The PDK used here is ASAP7 with modified .lib files: the timing, capacitance and power values were changed, while the .lef, .gds and wire RC files are unchanged. All results below are for the modified .lib, and differ from what the original PDK gives.

==> src/rtl/cic_interpolator_pkg.sv <==
// Shared constants and helpers for the CIC interpolator.
package cic_interpolator_pkg;

    localparam int unsigned RATE_MIN         = 2;
    localparam int unsigned N_STAGES_DEFAULT = 4;
    localparam int unsigned GROWTH_PER_STAGE = 8;

    typedef enum logic {
        SLOT_STUFF  = 1'b0,
        SLOT_SAMPLE = 1'b1
    } slot_t;

    function automatic logic [7:0] clamp_rate(input logic [7:0] rate);
        return (rate < 8'(RATE_MIN)) ? 8'(RATE_MIN) : rate;
    endfunction

endpackage

==> src/rtl/cic_integrator.sv <==
// Single registered accumulator with enable and synchronous clear; wraps modulo 2^ACC_WIDTH.
module cic_integrator #(
    parameter int ACC_WIDTH = 48
) (
    input  logic                 clock,
    input  logic                 reset,
    input  logic                 enable,
    input  logic                 clear,
    input  logic [ACC_WIDTH-1:0] d_in,
    output logic [ACC_WIDTH-1:0] d_out
);

    always_ff @(posedge clock or negedge reset) begin
        if (!reset)
            d_out <= '0;
        else if (clear)
            d_out <= '0;
        else if (enable)
            d_out <= d_out + d_in;
    end

endmodule

==> src/rtl/cic_interpolator.sv <==
// CIC interpolator: inline comb section at the low rate, zero-stuffing, cascaded integrators.
// Define CIC_INTERP_ROUND_EN to round (rather than truncate) at the output scaling stage.
module cic_interpolator
    import cic_interpolator_pkg::*;
#(
    parameter int INPUT_WIDTH  = 16,
    parameter int OUTPUT_WIDTH = 16,
    parameter int N_STAGES     = N_STAGES_DEFAULT,
    parameter int ACC_WIDTH    = INPUT_WIDTH + GROWTH_PER_STAGE * N_STAGES
) (
    input  logic                    clock,
    input  logic                    reset,
    input  logic                    enable,
    input  logic [7:0]              rate,
    input  logic [5:0]              shift,
    input  logic [INPUT_WIDTH-1:0]  d_in,
    output logic                    strobe_in,
    output logic [OUTPUT_WIDTH-1:0] d_out,
    output logic                    strobe_out
);

    logic [7:0]           count;
    slot_t                slot_d;
    logic [ACC_WIDTH-1:0] comb_x   [N_STAGES+1];
    logic [ACC_WIDTH-1:0] comb_dly [N_STAGES];
    logic [ACC_WIDTH-1:0] comb_out;
    logic [ACC_WIDTH-1:0] integ    [N_STAGES+1];
    logic [ACC_WIDTH-1:0] scaled;
    logic [N_STAGES+1:0]  en_pipe;

    // Gated by reset so the request drops immediately on async reset.
    assign strobe_in = reset && enable && (count == '0);

    // Rate is sampled only at reload, so a change never disturbs the current period.
    always_ff @(posedge clock or negedge reset) begin
        if (!reset)
            count <= '0;
        else if (!enable)
            count <= '0;
        else if (count == '0)
            count <= clamp_rate(rate) - 8'd1;
        else
            count <= count - 8'd1;
    end

    always_comb begin
        comb_x[0] = {{(ACC_WIDTH-INPUT_WIDTH){d_in[INPUT_WIDTH-1]}}, d_in};
        for (int unsigned i = 0; i < N_STAGES; i++)
            comb_x[i+1] = comb_x[i] - comb_dly[i];
    end

    always_ff @(posedge clock or negedge reset) begin
        if (!reset) begin
            for (int unsigned i = 0; i < N_STAGES; i++)
                comb_dly[i] <= '0;
            comb_out <= '0;
            slot_d   <= SLOT_STUFF;
        end else if (!enable) begin
            for (int unsigned i = 0; i < N_STAGES; i++)
                comb_dly[i] <= '0;
            comb_out <= '0;
            slot_d   <= SLOT_STUFF;
        end else begin
            slot_d <= strobe_in ? SLOT_SAMPLE : SLOT_STUFF;
            if (strobe_in) begin
                for (int unsigned i = 0; i < N_STAGES; i++)
                    comb_dly[i] <= comb_x[i];
                comb_out <= comb_x[N_STAGES];
            end
        end
    end

    assign integ[0] = (slot_d == SLOT_SAMPLE) ? comb_out : '0;

    for (genvar g = 0; g < N_STAGES; g++) begin : g_integ
        cic_integrator #(
            .ACC_WIDTH(ACC_WIDTH)
        ) u_integ (
            .clock (clock),
            .reset (reset),
            .enable(enable),
            .clear (!enable),
            .d_in  (integ[g]),
            .d_out (integ[g+1])
        );
    end

`ifdef CIC_INTERP_ROUND_EN
    logic [ACC_WIDTH-1:0] round_add;
    assign round_add = (shift == '0) ? '0 : (ACC_WIDTH'(1) << (shift - 6'd1));
    assign scaled    = integ[N_STAGES] + round_add;
`else
    assign scaled    = integ[N_STAGES];
`endif

    always_ff @(posedge clock or negedge reset) begin
        if (!reset) begin
            d_out   <= '0;
            en_pipe <= '0;
        end else if (!enable) begin
            d_out   <= '0;
            en_pipe <= '0;
        end else begin
            d_out   <= OUTPUT_WIDTH'(scaled >> shift);
            en_pipe <= {en_pipe[N_STAGES:0], 1'b1};
        end
    end

    assign strobe_out = en_pipe[N_STAGES+1];

endmodule

==> config.mk <==
export PLATFORM = asap7
export DESIGN_NAME = cic_interpolator
export DESIGN_NICKNAME = d
export VERILOG_FILES = /design/src/rtl/cic_interpolator_pkg.sv /design/src/rtl/cic_integrator.sv /design/src/rtl/cic_interpolator.sv
export SDC_FILE = /design/constraint.sdc
export NUM_CORES = 1
export LEC_CHECK = 0
export BUFFER_PORTS_ARGS = -buffer_cell BUFx4_ASAP7_75t_R
export CORE_MARGIN = 2
export CORE_UTILIZATION = 40
export CORNER = WC
export CTS_CLUSTER_DIAMETER = 40
export DETAILED_ROUTE_END_ITERATION = 12
export PLACE_DENSITY_LB_ADDON = 0.1
export SLEW_MARGIN = 25
export SYNTH_ARGS = -nofsm -noshare
export SYNTH_HDL_FRONTEND = slang
export SYNTH_SLANG_ARGS = --single-unit
export WC_NLDM_LIB_FILES = /design/modified/asap7sc7p5t_AO_RVT_SS_nldm_211120.lib /design/modified/asap7sc7p5t_INVBUF_RVT_SS_nldm_220122.lib /design/modified/asap7sc7p5t_OA_RVT_SS_nldm_211120.lib /design/modified/asap7sc7p5t_SIMPLE_RVT_SS_nldm_211120.lib /design/modified/asap7sc7p5t_SEQ_RVT_SS_nldm_220123.lib
==> constraint.sdc <==
# times in ps, capacitances in fF
create_clock -name clock -period 1902 [get_ports clock]
set_input_delay 380.4 -clock clock [delete_from_list [all_inputs] [get_ports clock]]
set_output_delay 380.4 -clock clock [all_outputs]
set_load 10 [all_outputs]
==> asap7_excerpts/config.mk <==
# Excerpt of asap7/config.mk
# A value set with ?= is a default, which the design's own settings replace.
export DONT_USE_CELLS          = *x1p*_ASAP7* *xp*_ASAP7*
export DONT_USE_CELLS          += SDF* ICG*
export IO_PLACER_H             ?= M4
export IO_PLACER_V             ?= M5
export PLACE_DENSITY ?= 0.60
export MIN_ROUTING_LAYER       ?= M2
export MIN_CLK_ROUTING_LAYER   ?= M4
export MAX_ROUTING_LAYER       ?= M7
==> asap7_excerpts/tech.lef <==
# Excerpt of asap7/lef/asap7_tech_1x_201209.lef
LAYER M2
  TYPE ROUTING ;
  DIRECTION HORIZONTAL ;
  WIDTH 0.018 ;
  PITCH 0.045 0.036 ;
END M2
LAYER M3
  TYPE ROUTING ;
  DIRECTION VERTICAL ;
  PITCH 0.036 ;
  WIDTH 0.018 ;
END M3
LAYER M4
  TYPE ROUTING ;
  DIRECTION HORIZONTAL ;
  PITCH 0.048 ;
  WIDTH 0.024 ;
END M4
LAYER M5
  TYPE ROUTING ;
  DIRECTION VERTICAL ;
  PITCH 0.048 ;
  WIDTH 0.024 ;
END M5
LAYER M6
  TYPE ROUTING ;
  DIRECTION HORIZONTAL ;
  PITCH 0.064 ;
  WIDTH 0.032 ;
END M6
LAYER M7
  TYPE ROUTING ;
  DIRECTION VERTICAL ;
  PITCH 0.064 ;
  WIDTH 0.032 ;
  TYPE ROUTING ;
  DIRECTION VERTICAL ;
END M7
# Excerpt of asap7/lef/asap7sc7p5t_28_R_1x_220121a.lef
SITE asap7sc7p5t
  CLASS CORE ;
  SIZE 0.054 BY 0.270 ;
END asap7sc7p5t
==> asap7_excerpts/setRC.tcl <==
# Excerpt of asap7/setRC.tcl
# Resistance in kohm and capacitance in fF, per um of wire. Final timing uses extracted values instead.
set_layer_rc -layer M2 -resistance 4.62311E-02 -capacitance 1.84542E-01
set_layer_rc -layer M3 -resistance 3.63251E-02 -capacitance 1.53955E-01
set_layer_rc -layer M4 -resistance 2.03083E-02 -capacitance 1.89434E-01
set_layer_rc -layer M5 -resistance 1.93005E-02 -capacitance 1.71593E-01
set_layer_rc -layer M6 -resistance 1.18619E-02 -capacitance 1.76146E-01
set_layer_rc -layer M7 -resistance 1.25311E-02 -capacitance 1.47030E-01
set_wire_rc -signal -resistance 3.23151E-02 -capacitance 1.73323E-01
set_wire_rc -clock -resistance 5.13971E-02 -capacitance 1.44549E-01
==> asap7_excerpts/modified/cells.lib <==
/* Modified .lib (not the original ASAP7 values) */
/* Excerpt of the modified library that the flow read. Cells: for some kinds of gate, the type with
   the most instances after synthesis of the first run. It also covers part of the worst setup path
   after synthesis of the first run. Delay tables are given for some arcs of that path, cut to the
   rows and columns near its slews and loads. Where several tables fit an arc's edges, the slowest
   sets its delay; tables that set no delay on this path are left out. Further tables are examples,
   with their first few index points only. All files have the units and conditions of the first.
   Other cells, attributes and tables are omitted. */
/* /design/modified/asap7sc7p5t_AO_RVT_SS_nldm_211120.lib (modified) */
library (asap7sc7p5t_AO_RVT_SS_nldm_211120) {
  delay_model : table_lookup;
  capacitive_load_unit (1,ff);
  leakage_power_unit : "1pW";
  time_unit : "1ps";
  voltage_unit : "1V";
  nom_voltage : 0.63;
  lu_table_template (delay_template_7x7_x1) {
    variable_1 : input_net_transition;
    variable_2 : total_output_net_capacitance;
  }
  cell (AO21x1_ASAP7_75t_R) {
    area : 0.08748;
    leakage_power () {
      value : 3047.54;
    }
    pin (Y) {
      direction : output;
      function : "(A1 * A2) + (B)";
      timing () {
        related_pin : "A1";
        timing_sense : positive_unate;
        timing_type : combinational;
        cell_rise (delay_template_7x7_x1) {
          index_1 ("20, 40");
          index_2 ("0.72, 1.44, 2.88");
          values ( \
            "14.6711, 17.3693, 22.3711", \
            "16.9351, 19.6671, 24.6925" \
          );
        }
      }
    }
    pin (A1) {
      direction : input;
      capacitance : 0.540231;
    }
    pin (A2) {
      direction : input;
      capacitance : 0.554665;
    }
    pin (B) {
      direction : input;
      capacitance : 0.555598;
    }
  }
}
/* /design/modified/asap7sc7p5t_INVBUF_RVT_SS_nldm_220122.lib (modified) */
library (asap7sc7p5t_INVBUF_RVT_SS_nldm_211120) {
  lu_table_template (delay_template_7x7_x1) {
    variable_1 : input_net_transition;
    variable_2 : total_output_net_capacitance;
  }
  cell (BUFx12f_ASAP7_75t_R) {
    area : 0.26244;
    pin (Y) {
      direction : output;
      function : "A";
      timing () {
        related_pin : "A";
        timing_sense : positive_unate;
        timing_type : combinational;
        cell_rise (delay_template_7x7_x1) {
          index_1 ("5, 10, 20, 40");
          index_2 ("5.76, 11.52");
          values ( \
            "19.4538, 23.1158", \
            "21.2234, 24.8864", \
            "24.6063, 28.2455", \
            "30.6435, 34.3163" \
          );
        }
      }
    }
    pin (A) {
      direction : input;
      capacitance : 2.76325;
    }
  }
  cell (BUFx2_ASAP7_75t_R) {
    area : 0.0729;
    leakage_power () {
      value : 4582.74;
    }
    pin (Y) {
      direction : output;
      function : "A";
    }
    pin (A) {
      direction : input;
      capacitance : 0.643255;
    }
  }
  cell (INVx1_ASAP7_75t_R) {
    area : 0.04374;
    leakage_power () {
      value : 1180.95;
    }
    pin (Y) {
      direction : output;
      function : "!A";
      timing () {
        related_pin : "A";
        timing_sense : negative_unate;
        timing_type : combinational;
        cell_fall (delay_template_7x7_x1) {
          index_1 ("5, 10, 20");
          index_2 ("0.72, 1.44, 2.88");
          values ( \
            "4.94147, 7.10022, 11.3521", \
            "6.12349, 8.21975, 12.512", \
            "8.12599, 10.5306, 14.7978" \
          );
        }
      }
    }
    pin (A) {
      direction : input;
      capacitance : 0.659793;
    }
  }
}
/* /design/modified/asap7sc7p5t_OA_RVT_SS_nldm_211120.lib (modified) */
library (asap7sc7p5t_OA_RVT_SS_nldm_211120) {
  lu_table_template (delay_template_7x7_x1) {
    variable_1 : input_net_transition;
    variable_2 : total_output_net_capacitance;
  }
  cell (OA21x2_ASAP7_75t_R) {
    area : 0.10206;
    leakage_power () {
      value : 3593.78;
    }
    pin (Y) {
      direction : output;
      function : "(A1 * B) + (A2 * B)";
    }
    pin (A1) {
      direction : input;
      capacitance : 0.620736;
    }
    pin (A2) {
      direction : input;
      capacitance : 0.656938;
    }
    pin (B) {
      direction : input;
      capacitance : 0.643246;
    }
  }
  cell (OAI21x1_ASAP7_75t_R) {
    area : 0.11664;
    pin (Y) {
      direction : output;
      function : "(!A1 * !A2) + (!B)";
      timing () {
        related_pin : "A2";
        timing_sense : negative_unate;
        timing_type : combinational;
        cell_rise (delay_template_7x7_x1) {
          index_1 ("5, 10, 20");
          index_2 ("0.72, 1.44, 2.88");
          values ( \
            "11.2632, 14.728, 21.6018", \
            "12.28, 15.7467, 22.6477", \
            "14.1848, 17.6686, 24.5395" \
          );
        }
      }
    }
    pin (A1) {
      direction : input;
      capacitance : 1.24417;
    }
    pin (A2) {
      direction : input;
      capacitance : 1.05798;
    }
    pin (B) {
      direction : input;
      capacitance : 1.41275;
    }
  }
}
/* /design/modified/asap7sc7p5t_SIMPLE_RVT_SS_nldm_211120.lib (modified) */
library (asap7sc7p5t_SIMPLE_RVT_SS_nldm_211120) {
  lu_table_template (delay_template_7x7_x1) {
    variable_1 : input_net_transition;
    variable_2 : total_output_net_capacitance;
  }
  power_lut_template (power_template_7x7_x1) {
    variable_1 : input_transition_time;
    variable_2 : total_output_net_capacitance;
  }
  cell (AND2x2_ASAP7_75t_R) {
    area : 0.08748;
    leakage_power () {
      value : 5420.3;
    }
    pin (Y) {
      direction : output;
      function : "(A * B)";
      internal_power () {
        related_pin : "B";
        rise_power (power_template_7x7_x1) {
          index_1 ("5, 10");
          index_2 ("1.44, 2.88, 5.76");
          values ( \
            "0.162452, 0.169531, 0.175817", \
            "0.160465, 0.167075, 0.173533" \
          );
        }
      }
    }
    pin (A) {
      direction : input;
      capacitance : 0.398271;
    }
    pin (B) {
      direction : input;
      capacitance : 0.436445;
    }
  }
  cell (AND3x4_ASAP7_75t_R) {
    area : 0.20412;
    pin (Y) {
      direction : output;
      function : "(A * B * C)";
      timing () {
        related_pin : "A";
        timing_sense : positive_unate;
        timing_type : combinational;
        cell_rise (delay_template_7x7_x1) {
          index_1 ("5, 10, 20");
          index_2 ("2.88, 5.76");
          values ( \
            "23.3597, 27.5569", \
            "24.2056, 28.4152", \
            "26.0513, 30.254" \
          );
        }
      }
    }
    pin (A) {
      direction : input;
      capacitance : 0.827389;
    }
    pin (B) {
      direction : input;
      capacitance : 0.79;
    }
    pin (C) {
      direction : input;
      capacitance : 0.818356;
    }
  }
  cell (FAx1_ASAP7_75t_R) {
    area : 0.20412;
    pin (CON) {
      direction : output;
      function : "(!A * !B) + (!A * !CI) + (!B * !CI)";
      timing () {
        related_pin : "CI";
        timing_sense : negative_unate;
        timing_type : combinational;
        when : "(!A * B)";
        cell_rise (delay_template_7x7_x1) {
          index_1 ("10, 20");
          index_2 ("23.04, 46.08");
          values ( \
            "172.904, 334.276", \
            "174.54, 335.848" \
          );
        }
      }
    }
    pin (SN) {
      direction : output;
      function : "(A * B * !CI) + (A * !B * CI) + (!A * B * CI) + (!A * !B * !CI)";
    }
    pin (A) {
      direction : input;
      capacitance : 1.9;
    }
    pin (B) {
      direction : input;
      capacitance : 2.07894;
    }
    pin (CI) {
      direction : input;
      capacitance : 1.57759;
    }
  }
  cell (MAJx2_ASAP7_75t_R) {
    area : 0.13122;
    leakage_power () {
      value : 3578.56;
    }
    pin (Y) {
      direction : output;
      function : "(A * B) + (A * C) + (B * C)";
    }
    pin (A) {
      direction : input;
      capacitance : 0.628144;
    }
    pin (B) {
      direction : input;
      capacitance : 1.18224;
    }
    pin (C) {
      direction : input;
      capacitance : 0.997362;
    }
  }
  cell (NAND2x1_ASAP7_75t_R) {
    area : 0.08748;
    leakage_power () {
      value : 1417.66;
    }
    pin (Y) {
      direction : output;
      function : "(!A) + (!B)";
      timing () {
        related_pin : "A";
        timing_sense : negative_unate;
        timing_type : combinational;
        cell_rise (delay_template_7x7_x1) {
          index_1 ("10, 20");
          index_2 ("0.72, 1.44");
          values ( \
            "8.3772, 10.7912", \
            "10.1611, 12.5604" \
          );
        }
      }
    }
    pin (A) {
      direction : input;
      capacitance : 1.03589;
    }
    pin (B) {
      direction : input;
      capacitance : 1.03538;
    }
  }
  cell (NOR2x1_ASAP7_75t_R) {
    area : 0.08748;
    leakage_power () {
      value : 2556.28;
    }
    pin (Y) {
      direction : output;
      function : "(!A * !B)";
      timing () {
        related_pin : "A";
        timing_sense : negative_unate;
        timing_type : combinational;
        cell_rise (delay_template_7x7_x1) {
          index_1 ("5, 10");
          index_2 ("0.72, 1.44, 2.88");
          values ( \
            "7.94848, 10.599, 15.8423", \
            "8.87878, 11.549, 16.8138" \
          );
        }
      }
    }
    pin (A) {
      direction : input;
      capacitance : 0.996617;
    }
    pin (B) {
      direction : input;
      capacitance : 1.01299;
    }
  }
  cell (OR2x2_ASAP7_75t_R) {
    area : 0.08748;
    leakage_power () {
      value : 2962.28;
    }
    pin (Y) {
      direction : output;
      function : "(A) + (B)";
    }
    pin (A) {
      direction : input;
      capacitance : 0.638596;
    }
    pin (B) {
      direction : input;
      capacitance : 0.657208;
    }
  }
  cell (OR4x1_ASAP7_75t_R) {
    area : 0.10206;
    pin (Y) {
      direction : output;
      function : "(A) + (B) + (C) + (D)";
      timing () {
        related_pin : "A";
        timing_sense : positive_unate;
        timing_type : combinational;
        cell_fall (delay_template_7x7_x1) {
          index_1 ("5, 10, 20");
          index_2 ("1.44, 2.88, 5.76");
          values ( \
            "33.3481, 39.2823, 49.1475", \
            "33.6192, 39.5771, 49.433", \
            "34.6175, 40.5802, 50.4618" \
          );
        }
      }
    }
    pin (A) {
      direction : input;
      capacitance : 0.747884;
    }
    pin (B) {
      direction : input;
      capacitance : 0.688338;
    }
    pin (C) {
      direction : input;
      capacitance : 0.682902;
    }
    pin (D) {
      direction : input;
      capacitance : 0.708677;
    }
  }
  cell (TIEHIx1_ASAP7_75t_R) {
    area : 0.04374;
    leakage_power () {
      value : 2.81001;
    }
    pin (H) {
      direction : output;
      function : "1";
    }
  }
  cell (XNOR2x2_ASAP7_75t_R) {
    area : 0.16038;
    leakage_power () {
      value : 6395.92;
    }
    pin (Y) {
      direction : output;
      function : "(A * B) + (!A * !B)";
      internal_power () {
        related_pin : "B";
        when : "!A";
        rise_power (power_template_7x7_x1) {
          index_1 ("5, 10");
          index_2 ("1.44, 2.88, 5.76");
          values ( \
            "0.463041, 0.469648, 0.476043", \
            "0.458804, 0.465271, 0.471691" \
          );
        }
      }
    }
    pin (A) {
      direction : input;
      capacitance : 0.866103;
    }
    pin (B) {
      direction : input;
      capacitance : 0.824439;
    }
  }
  cell (XOR2x2_ASAP7_75t_R) {
    area : 0.16038;
    pin (Y) {
      direction : output;
      function : "(A * !B) + (!A * B)";
      timing () {
        related_pin : "B";
        timing_sense : negative_unate;
        timing_type : combinational;
        when : "A";
        cell_rise (delay_template_7x7_x1) {
          index_1 ("10, 20");
          index_2 ("1.44, 2.88, 5.76");
          values ( \
            "46.7761, 52.3955, 62.0858", \
            "50.0942, 55.7183, 65.4" \
          );
        }
      }
    }
    pin (A) {
      direction : input;
      capacitance : 0.813365;
    }
    pin (B) {
      direction : input;
      capacitance : 0.86511;
    }
  }
}
/* /design/modified/asap7sc7p5t_SEQ_RVT_SS_nldm_220123.lib (modified) */
library (asap7sc7p5t_SEQ_RVT_SS_nldm_220123) {
  lu_table_template (delay_template_7x7) {
    variable_1 : input_net_transition;
    variable_2 : total_output_net_capacitance;
  }
  power_lut_template (passive_power_template_7x1) {
    variable_1 : input_transition_time;
  }
  cell (DFFASRHQNx1_ASAP7_75t_R) {
    area : 0.37908;
    leakage_power () {
      value : 5285.79;
    }
    pin (QN) {
      direction : output;
      function : "IQN";
      timing () {
        related_pin : "CLK";
        timing_sense : non_unate;
        timing_type : rising_edge;
        cell_rise (delay_template_7x7) {
          index_1 ("5, 10, 20");
          index_2 ("0.72, 1.44, 2.88");
          values ( \
            "41.4761, 45.948, 53.3634", \
            "42.4892, 46.9692, 54.3825", \
            "44.5343, 49.0186, 56.4328" \
          );
        }
      }
    }
    pin (CLK) {
      direction : input;
      capacitance : 0.48606;
      internal_power () {
        when : "(!D * !RESETN * !SETN * !QN)";
        rise_power (passive_power_template_7x1) {
          index_1 ("5, 10");
          values ( \
            "0.214391, 0.212803" \
          );
        }
      }
    }
    pin (D) {
      direction : input;
      capacitance : 0.591148;
    }
    pin (RESETN) {
      direction : input;
      capacitance : 0.788508;
    }
    pin (SETN) {
      direction : input;
      capacitance : 1.14958;
    }
    ff (IQN,IQNN) {
      clear : "!SETN";
      clocked_on : "CLK";
      next_state : "!D";
      preset : "!RESETN";
    }
  }
}
Results with the modified .lib:
# Word-level counts from Yosys, hierarchy flattened
# Cells that the tools add are included.
[word_totals]
output_inout_bits = 18
regBits = 463
in_bits = 33
[classes]
n_eq_ne = 1
reduce_logical = 3
shift = 1
n_addsub = 10
n_lt_le_gt_ge = 1
n_mux = 16
[ops]
columns = ["cell", "count"]
rows = [
  ["two-way mux 192 bit", 2],
  ["two-way mux 48 bit", 7],
  ["adder 48 bit", 4],
  ["subtractor 48 bit", 4],
  [">> shifter 48 x 6 -> 16 bit", 1],
  ["two-way mux 8 bit", 3],
  ["two-way mux 16 bit", 1],
  ["subtractor 8 x 1 -> 8 bit (second input constant)", 2],
  ["logical NOT 8 bit", 1],
  ["< comparator 8 x 2 -> 1 bit (second input constant)", 1],
  ["two-way mux 6 bit", 1],
  ["logical AND 1 bit", 2],
  ["two-way mux 1 bit", 2],
  ["!= test 2 x 1 -> 1 bit (second input constant)", 1],
]

# Logic depth before layout (Yosys ltp)
# Gate-level depths: netlist of the first run.
[logic_depth]
word_depth = 6
depth_mapped = 36
ltp_nobuf = 36

# Hierarchy
# Synthesis of the first run repeated with hierarchy kept, for this count alone.
[hier_totals]
hier_cells = 5850
area_unflattened_um2 = 717.744
[modules_own_cells]
columns = ["mod", "cells_each", "area_each_um2", "seq_area_each_um2", "instances"]
rows = [
  ["cic_integrator", 782, 94.478, 18.196, 4],
  ["cic_interpolator", 2722, 339.831, 78.849, 1],
]

# Worst setup path before layout of the first run
# OpenSTA, ideal clock, no wires.
[synth_timing]
path_type = "input to register"
startpoint = "in d_in[6]"
endpoint = "reg comb_out[43]"
path_slack_ps = 110.9
setup_ps = 20.4
stages = 34
t_required_ps = 1881.6
arrival_time_ps = 1770.7
path_cell_list = "BUFx6f -> XOR2x2 -> AND2x2 -> AND3x4 -> BUFx12f -> OA21x2 -> AO21x1 -> MAJx2 -> MAJx2 -> INVx1 -> FAx1 -> BUFx2 -> INVx1 -> MAJx2 -> FAx1 -> INVx1 -> FAx1 -> XNOR2x2 -> AND2x2 -> OA211x2 -> OR2x2 -> OR4x1 -> OA211x2 -> NAND2x1 -> INVx1 -> OA211x2 -> XNOR2x2 -> AND4x1 -> OR4x1 -> OA211x2 -> OR3x1 -> AOI211x1 -> XNOR2x2 -> OAI21x1"
[synth_via]
elab_chain_cells = 6
[synth_rtl]
columns = ["item", "line_no", "rtl"]
rows = [
  ["start: declaration", "cic_interpolator.sv:16", "input logic [INPUT_WIDTH-1:0] d_in,"],
  ["subtractor 48 bit (4 in a row)", "cic_interpolator.sv:49", "comb_x[i+1] = comb_x[i] - comb_dly[i];"],
  ["two-way mux 48 bit", "cic_interpolator.sv:65", "if (strobe_in) begin"],
  ["two-way mux 48 bit", "cic_interpolator.sv:58", "end else if (!enable) begin"],
  ["end signal: assignment", "cic_interpolator.sv:68", "comb_out <= comb_x[N_STAGES];"],
  ["end: declaration", "cic_interpolator.sv:26", "logic [ACC_WIDTH-1:0] comb_out;"],
]
# Every way passes these cells. The select of a mux whose other input is x is not followed.
# A chain may end at the register's enable or synchronous reset.

# Worst setup path in the final report of the first run
[layout_timing]
startpoint = "in d_in[1]"
endpoint = "reg comb_out[43]"
# Same word-level chain as after synthesis.

# Cells and area after synthesis of the first run, for the excerpt's cell types
[synth_cells_by_type]
columns = ["lib_cell", "count", "area_um2"]
rows = [
  ["AND2x2", 405, 35.429],
  ["DFFASRHQNx1", 400, 151.632],
  ["AO21x1", 361, 31.580],
  ["INVx1", 333, 14.565],
  ["XNOR2x2", 332, 53.246],
  ["NAND2x1", 252, 22.045],
  ["OA21x2", 237, 24.188],
  ["OR2x2", 200, 17.496],
  ["MAJx2", 191, 25.063],
  ["BUFx2", 176, 12.830],
  ["XOR2x2", 175, 28.066],
  ["OAI21x1", 134, 15.630],
  ["NOR2x1", 110, 9.623],
  ["FAx1", 48, 9.798],
  ["OR4x1", 43, 4.389],
  ["BUFx12f", 1, 0.262],
  ["AND3x4", 1, 0.204],
  ["TIEHIx1", 1, 0.044],
  ["types not in the excerpt (33)", 1023, 123.318],
  ["all cells", 4423, 579.409],
]

# Worst setup path after synthesis of the first run, arc by arc
# OpenSTA, ideal clock, no wires.
[synth_path_start]
path_type = "input to register"
input_arrival_ps = 380.4
[synth_path_arcs]
columns = ["lib_cell", "pins", "edges", "input_transition_ps", "fanout", "load_cap_fF", "cell_delay_ps"]
rows = [
  ["BUFx6f", "A -> Y", "fall -> fall", 0.0, 8, 6.61, 24.0],
  ["XOR2x2", "B -> Y", "fall -> rise", 17.1, 5, 4.06, 58.7],
  ["AND2x2", "A -> Y", "rise -> rise", 35.4, 3, 2.44, 25.6],
  ["AND3x4", "A -> Y", "rise -> rise", 16.4, 1, 2.76, 25.2],
  ["BUFx12f", "A -> Y", "rise -> rise", 14.1, 9, 7.05, 23.4],
  ["OA21x2", "A1 -> Y", "rise -> rise", 14.5, 5, 4.33, 33.1],
  ["AO21x1", "A1 -> Y", "rise -> rise", 29.1, 2, 1.86, 19.9],
  ["MAJx2", "C -> Y", "rise -> rise", 17.2, 1, 1.00, 19.1],
  ["MAJx2", "C -> Y", "rise -> rise", 9.6, 1, 0.66, 17.2],
  ["INVx1", "A -> Y", "rise -> fall", 8.1, 1, 1.58, 8.2],
  ["FAx1", "CI -> CON", "fall -> rise", 11.2, 12, 23.50, 176.3],
  ["BUFx2", "A -> Y", "rise -> rise", 374.4, 6, 5.80, 96.6],
  ["(+11 left out)", "n/a", "n/a", "n/a", "n/a", "n/a", "n/a"],
  ["OA211x2", "B -> Y", "fall -> fall", 11.4, 1, 1.00, 39.7],
  ["NAND2x1", "A -> Y", "fall -> rise", 16.7, 1, 0.66, 9.4],
  ["INVx1", "A -> Y", "rise -> fall", 10.5, 1, 0.44, 5.4],
  ["OA211x2", "B -> Y", "fall -> fall", 4.8, 4, 2.32, 42.3],
  ["XNOR2x2", "B -> Y", "fall -> fall", 21.8, 7, 5.08, 52.9],
  ["AND4x1", "A -> Y", "fall -> fall", 34.5, 2, 1.55, 22.4],
  ["OR4x1", "A -> Y", "fall -> fall", 13.3, 2, 1.64, 34.8],
  ["OA211x2", "A2 -> Y", "fall -> fall", 18.9, 2, 1.73, 40.1],
  ["OR3x1", "A -> Y", "fall -> fall", 19.5, 3, 2.01, 30.8],
  ["AOI211x1", "A1 -> Y", "fall -> rise", 18.6, 3, 2.25, 19.5],
  ["XNOR2x2", "B -> Y", "rise -> fall", 31.9, 1, 1.06, 54.2],
  ["OAI21x1", "A2 -> Y", "fall -> rise", 16.0, 1, 0.59, 12.8],
]
[synth_capture]
arrival_time_ps = 1770.7
t_required_ps = 1881.6
path_slack_ps = 110.9

Results with the modified .lib:
==> results of run 1 <==
[cell families (layout without fill, tap and decap cells)]
kind of cell	count (synthesis)	after routing	synth area share [%]
buffers and inverters	526	476	5.121
and+or+nand+nor	1523	1523	23.93
adders and majority gates	239	239	6.017
xor gates and xnor gates	521	521	14.46
other	1	400	0.007549
AOI/OAI and AO/OA	1213	1213	24.30
DFF	400	400	26.17
[power by group through the flow]
stage	combinational [mW]	sequential (mW)	clock, mW
floorplan	1.03	0.200	0
global placement	1.12	0.207	0
detailed placement	1.13	0.207	0
CTS	1.13	0.205	0.163
global route	1.18	0.207	0.169
finish	1.13	0.204	0.158
[registers in the layout, summed over array words and instances (netlist names)]
name and count:
comb_out 48, slot_d 1, d_out 16, en_pipe 6, g_integ.u_integ.d_out 192, comb_dly 129
count 8
[worst max path at each step]
| stage | end | cells after the start |
|---|---|---|
| floorplan | comb_out[43] | 34 |
| CTS | comb_out[43] | 36 |
| detailed placement | comb_out[43] | 36 |
| global placement | comb_out[43] | 36 |
| finish | comb_out[43] | 36 |
| global route | comb_out[43] | 36 |
[worst max-delay path: cells and delay by family]
kind,cells,cell delay [ps]
AO/OA/AOI/OAI,11,339
buffers and inverters,6,112
XOR/XNOR,5,267
AND/OR/NAND/NOR,8,239
adder cells (fa/ha/maj),6,243
[cells in the final DEF (no fill, tap or decap), types with 16 or more instances in the layout]
| master | n |
|---|---|
| OA21x2 | 237 |
| OA211x2 | 129 |
| AO21x1 | 361 |
| XOR2x2 | 175 |
| AO211x2 | 21 |
| DFFASRHQNx1 | 400 |
| AO22x1 | 42 |
| OAI21x1 | 134 |
| BUFx16f | 24 |
| AND3x1 | 237 |
| OR2x2 | 200 |
| AO221x1 | 53 |
| NAND2x1 | 252 |
| AND4x1 | 49 |
| OR4x1 | 43 |
| AOI211x1 | 18 |
| AOI21x1 | 69 |
| INVx1 | 330 |
| NOR2x1 | 110 |
| MAJx2 | 191 |
| XNOR2x2 | 332 |
| OA31x2 | 24 |
| OR3x1 | 159 |
| AOI22x1 | 16 |
| AND2x2 | 405 |
| AO31x2 | 16 |
| BUFx4 | 48 |
| NAND3x1 | 25 |
| AO32x1 | 39 |
| TIEHIx1 | 400 |
| OA22x2 | 21 |
| FAx1 | 48 |
[layout make-up]
type	count	share of cell area, %
Timing Repair Buffer	98	1.971
Tie cell	400	2.843
Clock inverter	11	0.2440
Sequential cell	400	24.64
Tap cell	351	1.663
Inverter	333	2.379
Multi-Input combinational cell	3496	64.68
Clock buffer	34	1.576
[layer usage]
metal | global-route usage [%] | routed length, um | up-vias
M1 | - | - | 15550
M2 | 18.76 | 5011 | 22530
M3 | 15.75 | 5634 | 938
M4 | 0.8499 | 443 | 79
M5 | 0.7222 | 143 | 0
M6 | 0 | 0 | 0
M7 | 0 | 0 | -
[synthesized netlist by cell type, drive strengths merged, types with 43 or more instances]
library cell and count:
BUF 193, AO21 361, AND3 239, OR2 200, AO221 53, INV 333
OAI21 134, NAND2 252, AND4 49, OA211 129, AND2 407, DFFASRHQN 400
XNOR2 346, OR4 43, AOI21 69, OA21 237, XOR2 175, NOR2 110
OR3 159, MAJ 191, FA 48
==> reports/qor.csv, run 1 <==
metric,value,unit
start_kind,input port,
dp_slack,286.0,ps
cpMaxStageDelayCell,FAx1,
fillers,7471,
synth_area_leaders,"DFFASRHQNx1, XNOR2x2, AND2x2",
grt_use_total,7.468,%
r2r_slack,630,ps
fin_ws,423.4,ps
wirelength,11230,um
grt_pass1_vias,35510,
ir_worst_vdd,0.001210,V
numCtsBuffers,25,
die_w,42.06,um
root_buffer,BUFx8,
swShare,43.77,%
setup_viol,0,
rows,140,
register_area,151.6,um2
cp-end-kind,flop,
die_height,42.06,um
rsz0062_at_grt,false,
min_period_over_period,77.74,%
cts_setup_buffers,0,
die_area,1769,um2
hold_viol_final,0,
fin_cells,5123,
cp_data_required_time,2015,ps
timing.critical_path.fanout_max,8,
first_pass_iters,4,
total_leakage_power,13090,nW
synthFlopType,DFFASRHQNx1,
first_iter_violations,966,
num_vias,39100,
hold_end,en_pipe[2],
pwr-share-comb,75.7,%
grt_max_degree,113,
relSlewSlack,27.28,%
diodes,0,
cap_violations,0,
ys_ff_latch,400,
via_per_inst,7.632,
clkPwrFrac,10.6,%
final_area,615.4,um2
clockBufferDepth,3,
core_region_area,1435,um2
ys_seq_area_share,26.17,%
reg2regPathDepth,35,
clkTransAtPathRegs,23,ps
cp_slowest_stage_delay,95,ps
cts.repair.resized,0,
synth_top_area_share,26.17,%
power_density,2420,nW/um2
power.internal,0.8244,mW
yosysTopAreaCell,DFFASRHQNx1,
cts_hold_buf,0,
wl_per_cell,2.193,um
run_status,finished clean,
cts_max_level,1,
drtAntennaViolNets,0,
portBuffers,50,
area_delta_synth_final,6.210,%
grt_pass1_wl,17980,um
p_seq_share,13.7,%
slew_viol_final,0,
ioPinCount,51,
overflow,0,
async_reset_ff_share,100.0,%
start_util,40.38,%
multi_input_area,398.1,um2
drc_errors,0,
gp_congestion,0.5539,
crit_type,input port to flop,
power.total,1.489,mW
p_sw,0.6519,mW
clock_latency,151,ps
synth.yosys.warnings,1,
syn_inst,4423,
clock.fmax,676.3,MHz
cts_tree,done,
crit_start,d_in[1],
min_path_type,flop to flop,
clock-skew-final,21.32,ps
rr_endpoint,comb_out[43],
place_area,600.6,um2
worstPathArrival,1591,ps
synth_area,579.4,um2
final_core_util,42.89,%
clock-sinks,400,
fin_crit,1479,ps
min_from,en_pipe[1],
nets,4835,
fin_setup_tns,0,ps
drive_above_1_share,40.30,%
r2r_start,comb_dly[145],
synth_cell_types,51,
dpl.cell_count,5061,
dp_hpwl,8389,um
hold_depth,1,
max_slew.worst_pin.slew,232.7,ps
whs,37.14,ps
postSynthAreaPerCell,0.1310,um2
No activity file was read; power rests on OpenSTA's default activity.
==> run 2: changes to the inputs <==
==> constraint.sdc (replaced) <==
# times in ps, capacitances in fF
create_clock -name clock -period 1431 [get_ports clock]
set_input_delay 286.2 -clock clock [delete_from_list [all_inputs] [get_ports clock]]
set_output_delay 286.2 -clock clock [all_outputs]
set_load 10 [all_outputs]
Results with the modified .lib:
==> reports/qor.csv, run 2 (same netlist as run 1, synthesis figures left out) <==
metric,value,unit,change
relSlewSlack,27.09,%,was 27.28%
timing.critical_path.fanout_max,7,,was 8
ioPinCount,51,,unchanged
clock_latency,145,ps,was 151 ps
fin_setup_tns,0,ps,unchanged
wl_per_cell,2.442,um,was 2.193 um
core_region_area,1435,um2,unchanged
m4_length,495,um,was 443 um
regMostFlops,g_integ.u_integ.d_out,,unchanged
die_area,1769,um2,unchanged
fin_cells,5133,,was 5123
grt_use_total,8.210,%,was 7.468%
clock-skew-final,18.61,ps,was 21.32 ps
cts_tree,done,,unchanged
min_path_type,flop to flop,,unchanged
first_iter_violations,1120,,was 966
cts_hold_buf,0,,unchanged
run_status,finished clean,,unchanged
root_buffer,BUFx8,,unchanged
register_area,151.6,um2,unchanged
dpl.cell_count,5083,,was 5061
die_height,42.06,um,unchanged
cp-end-kind,flop,,unchanged
portBuffers,50,,unchanged
ir_worst_vdd,0.002740,V,was 0.001210 V
start_kind,input port,,unchanged
crit_type,input port to flop,,unchanged
clock-sinks,400,,unchanged
cp_data_required_time,1542,ps,was 2015 ps
clock.fmax,775.5,MHz,
cts.repair.resized,0,,unchanged
slew_viol_final,0,,unchanged
start_util,40.38,%,unchanged
nets,4846,,was 4835
clockBufferDepth,3,,unchanged
drtAntennaViolNets,0,,unchanged
worstPathArrival,1400,ps,was 1591 ps
area_delta_synth_final,6.168,%,was 6.210%
clkTransAtPathRegs,24,ps,was 23 ps
via_per_inst,7.877,,was 7.632
diodes,0,,unchanged
final_area,615.1,um2,was 615.4 um2
cp_slowest_stage_delay,66,ps,was 95 ps
rows,140,,unchanged
overflow,0,,unchanged
first_pass_iters,4,,unchanged
wirelength,12530,um,was 11230 um
drc_errors,0,,unchanged
rsz0062_at_grt,false,,unchanged
setup_viol,0,,unchanged
drive_above_1_share,40.46,%,was 40.30%
m3_length,6556,um,was 5634 um
total_leakage_power,13130,nW,was 13090 nW
largest_register_ffs,192,,unchanged
max_slew.worst_pin.slew,233.3,ps,was 232.7 ps
die_w,42.06,um,unchanged
place_area,602.4,um2,was 600.6 um2
num_vias,40430,,was 39100
top_regs,"g_integ.u_integ.d_out: 192 flops, comb_dly: 129 flops, comb_out: 48 flops",,unchanged
fillers,7573,,was 7471
multi_input_area,398.2,um2,was 398.1 um2
power_density,3313,nW/um2,was 2420 nW/um2
numCtsBuffers,25,,unchanged
grt_pass1_vias,35980,,was 35510
cap_violations,0,,unchanged
min_period_over_period,90.11,%,
drt-m2-wl,5285,um,was 5011 um
fin_crit,1289,ps,
dp_hpwl,9385,um,was 8389 um
gp_congestion,0.5695,,was 0.5539
final_common_cell,AND2x2,,unchanged
power.total,2.038,mW,was 1.489 mW
hold_viol_final,0,,unchanged
grt_max_degree,135,,was 113
cts_max_level,1,,unchanged
cts_setup_buffers,0,,unchanged
mostFrequentLayoutCells,"AND2x2, DFFASRHQNx1, TIEHIx1, AO21x1, XNOR2x2",,unchanged
cpMaxStageDelayCell,XNOR2x2,,was FAx1
grt_pass1_wl,19390,um,was 17980 um
[run 2: changes by cell type in the layout (fill, tap and decap cells not counted), moves of 4 or more]
cell,delta
BUFx6f,-10
BUFx8,+5
INVx3,-4
BUFx3,-4
BUFx2,+26
[run 2: path summary, 6_finish.rpt]
path	from	end	slack (ps)	depth (start not counted)
max in group asynchronous	reset	comb_dly[18]	815	4
min reg2reg	en_pipe[3]	en_pipe[4]	24	1
min in group asynchronous	reset	comb_dly[46]	161	1
min	en_pipe[3]	en_pipe[4]	24	1
max	d_in[0]	comb_out[43]	142	35
max reg2reg	comb_dly[144]	comb_out[43]	250	34
[run 2: worst max-delay path, delay by kind of cell]
kind,cells,cell delay (ps)
buffers and inverters,3,49
and+or+nand+nor,9,217
adders and majority gates,7,226
xor gates and xnor gates,5,271
AOI/OAI and AO/OA,11,342
[run 2: area by class of cell]
type	instances	area share, %
repair buffers	109	1.936
inverters	333	2.406
well taps	351	1.664
flip-flops and latches	400	24.65
multi-input cells	3496	64.73
clock inverters	5	0.06874
clock buffers	39	1.702
tie cells	400	2.844
[run 2: power by group]
group / total, mW / internal [mW] / switching [mW]
sequential: 0.273 / 0.218 / 0.0548
clock: 0.210 / 0.100 / 0.109
combinational: 1.55 / 0.790 / 0.754
[run 2: metal layers]
layer / GRT usage (%) / vias up / part of all wire, %
M1: - / 15570 / -
M7: 0 / - / 0
M6: 0 / 0 / 0.0080
M2: 19.77 / 23640 / 42
M3: 18.02 / 1109 / 52
M5: 0.8822 / 3 / 1.5
M4: 0.8348 / 112 / 3.9
[run 2: stage by stage]
step	hold slack, ps	worst slack [ps]	utilization, %
after floorplan	37.11	-121.9	-
after global placement	37.24	19.56	41.98
after detailed placement	37.51	10.99	41.98
after CTS	25.59	158.3	42.74
after global routing	27.44	123.5	42.87
final	23.84	141.6	42.87
==> run 3: changes to the inputs <==
--- a/config.mk
+++ b/config.mk
@@ -5,12 +5,13 @@
 export SDC_FILE = /design/constraint.sdc
 export NUM_CORES = 1
 export LEC_CHECK = 0
-export BUFFER_PORTS_ARGS = -buffer_cell BUFx4_ASAP7_75t_R
 export CORE_MARGIN = 2
 export CORE_UTILIZATION = 40
 export CORNER = WC
 export CTS_CLUSTER_DIAMETER = 40
 export DETAILED_ROUTE_END_ITERATION = 12
+export DONT_BUFFER_PORTS = 1
+export GPL_TIMING_DRIVEN = 0
 export PLACE_DENSITY_LB_ADDON = 0.1
 export SLEW_MARGIN = 25
 export SYNTH_ARGS = -nofsm -noshare
Results with the modified .lib:
==> reports/qor.csv, run 3 (same netlist as run 1, synthesis figures left out) <==
metric,value,unit,change
clock-skew-final,21.73,ps,was 18.61 ps
grt_pass1_vias,36120,,was 35980
clock_latency,153,ps,was 145 ps
crit_cells,35,,unchanged
rsz0062_at_grt,false,,unchanged
first_pass_iters,4,,unchanged
num_vias,40830,,was 40430
wl_per_cell,2.616,um,was 2.442 um
max_slew.worst_pin.slew,223.8,ps,was 233.3 ps
die_height,42.06,um,unchanged
core_region_area,1435,um2,unchanged
total_leakage_power,13300,nW,was 13130 nW
cts_max_level,1,,unchanged
cp_slowest_stage_delay,97,ps,was 66 ps
nets,4945,,was 4846
whs,19.48,ps,was 23.84 ps
clockBufferDepth,3,,unchanged
cpMaxStageDelayCell,FAx1,,was XNOR2x2
via_per_inst,7.801,,was 7.877
cts_setup_buffers,0,,unchanged
clock.fmax,722.1,MHz,was 775.5 MHz
grt_use_total,8.995,%,was 8.210%
clock-sinks,400,,unchanged
cp_common_cell,OA211x2,,
wirelength,13690,um,was 12530 um
power.total,2.048,mW,was 2.038 mW
numCtsBuffers,25,,unchanged
drc_errors,0,,unchanged
fin_crit,1385,ps,was 1289 ps
start_kind,input port,,unchanged
cts_hold_buf,0,,unchanged
fillers,7502,,was 7573
crit_type,input port to flop,,unchanged
die_area,1769,um2,unchanged
regMostFlops,g_integ.u_integ.d_out,,unchanged
drtAntennaViolNets,0,,unchanged
power_density,3294,nW/um2,was 3313 nW/um2
hold_viol_final,0,,unchanged
top_regs,"g_integ.u_integ.d_out: 192 flops, comb_dly: 129 flops, comb_out: 48 flops",,unchanged
cap_violations,0,,unchanged
reg2regPathDepth,35,,was 34
rows,140,,unchanged
slew_viol_final,0,,unchanged
drive_above_1_share,41.68,%,was 40.46%
cp_num_buf_inv,4,,was 3
cts_tree,done,,unchanged
relSlewSlack,30.06,%,was 27.09%
start_util,40.38,%,unchanged
ioPinCount,51,,unchanged
first_iter_violations,1025,,was 1120
setup_viol,0,,unchanged
final_common_cell,AND2x2,,unchanged
clkTransAtPathRegs,24,ps,about the same
die_w,42.06,um,unchanged
min_from,en_pipe[3],,unchanged
mostFrequentLayoutCells,"AND2x2, DFFASRHQNx1, TIEHIx1, AO21x1, XNOR2x2",,unchanged
cts.repair.resized,0,,unchanged
cp_top_family,compound AO/OA/AOI/OAI gates,,unchanged
grt_pass1_wl,20440,um,was 19390 um
min_path_type,flop to flop,,unchanged
r2r_start,comb_dly[145],,was comb_dly[144]
root_buffer,BUFx8,,unchanged
gp_congestion,0.5794,,was 0.5695
hold_depth,1,,unchanged
run_status,finished clean,,unchanged
min_period_over_period,96.78,%,was 90.11%
diodes,0,,unchanged
hold_end,en_pipe[4],,unchanged
grt_max_degree,141,,was 135
r2r_slack,118,ps,was 250 ps
overflow,0,,unchanged
cp_data_required_time,1549,ps,was 1542 ps
area_delta_synth_final,7.295,%,was 6.168%
timing.critical_path.fanout_max,8,,was 7
ir_worst_vdd,0.001789,V,was 0.002740 V
worstPathArrival,1503,ps,was 1400 ps
portBuffers,0,,was 50
cp-end-kind,flop,,unchanged
largest_register_ffs,192,,unchanged
rr_endpoint,comb_out[43],,unchanged
dp_hpwl,11050,um,was 9385 um
run 3: changes by cell type in the layout (fill, tap and decap cells not counted), moves of 7 or more:
cell,previous run,this run
BUFx6f,5,13
BUFx4,48,0
BUFx3,2,11
BUFx5,9,0
BUFx2,37,176
BUFx10,9,2
run 3: area by class of cell:
cell class                 instances  area, um2  share of cell area [%]
tap                              351      10.24                   1.646
multi-input combinational       3496      398.2                   64.05
clock buffer                      32      8.661                   1.393
clock inverter                    14      1.648                  0.2650
sequential                       400      151.6                   24.39
inverter                         333      14.76                   2.373
timing repair buffer              15      3.645                  0.5863
buffer                           193      15.43                   2.481
tie                              400      17.50                   2.814
run 3: routing by layer:
metal / global-route usage (%) / vias to the layer above / wire length (um)
M1: - / 15770 / -
M2: 20.44 / 23580 / 5427
M3: 20.56 / 1364 / 7385
M4: 0.9729 / 110 / 606
M5: 1.149 / 2 / 272
M6: 0 / 0 / 0
M7: 0 / - / 0
run 3: where the power goes:
group | switching (mW) | internal, mW | total, mW
sequential | 0.0535 | 0.217 | 0.272
clock | 0.115 | 0.0864 | 0.202
combinational | 0.773 | 0.790 | 1.57
total | 0.941 | 1.09 | 2.05
run 3: worst max path at each step:
stage | start | to | slack, ps
global placement | d_in[5] | comb_out[43] | -250
detailed placement | d_in[1] | comb_out[43] | -95
CTS | d_in[1] | comb_out[43] | 53
finish | d_in[0] | comb_out[43] | 46
floorplan | d_in[4] | comb_out[43] | -122
global route | d_in[0] | comb_out[43] | 15
run 3: worst register-to-register path, delay by kind of cell (launching register included):
family | cells | stage delay (ps)
xor+xnor | 5 | 283
buf+inv | 5 | 89
simple gates | 8 | 245
compound gates | 11 | 359
flops | 1 | 60
fa+ha+maj | 6 | 252
run 3: metrics by stage:
stage / worst slack [ps] / cells / utilization, % / setup TNS [ps] / cell area (um2)
3_5_place_dp: -94.99 / 5185 / 42.51 / -730.2 / 610.1
2_1_floorplan: -121.9 / 4822 / - / -1319 / 597.5
6_report: 46.11 / 5234 / 43.32 / 0 / 621.7
5_1_grt: 14.87 / 5234 / 43.32 / 0 / 621.7
3_3_place_gp: -250.3 / 5173 / 42.35 / -3932 / 607.7
4_1_cts: 52.55 / 5231 / 43.23 / 0 / 620.4
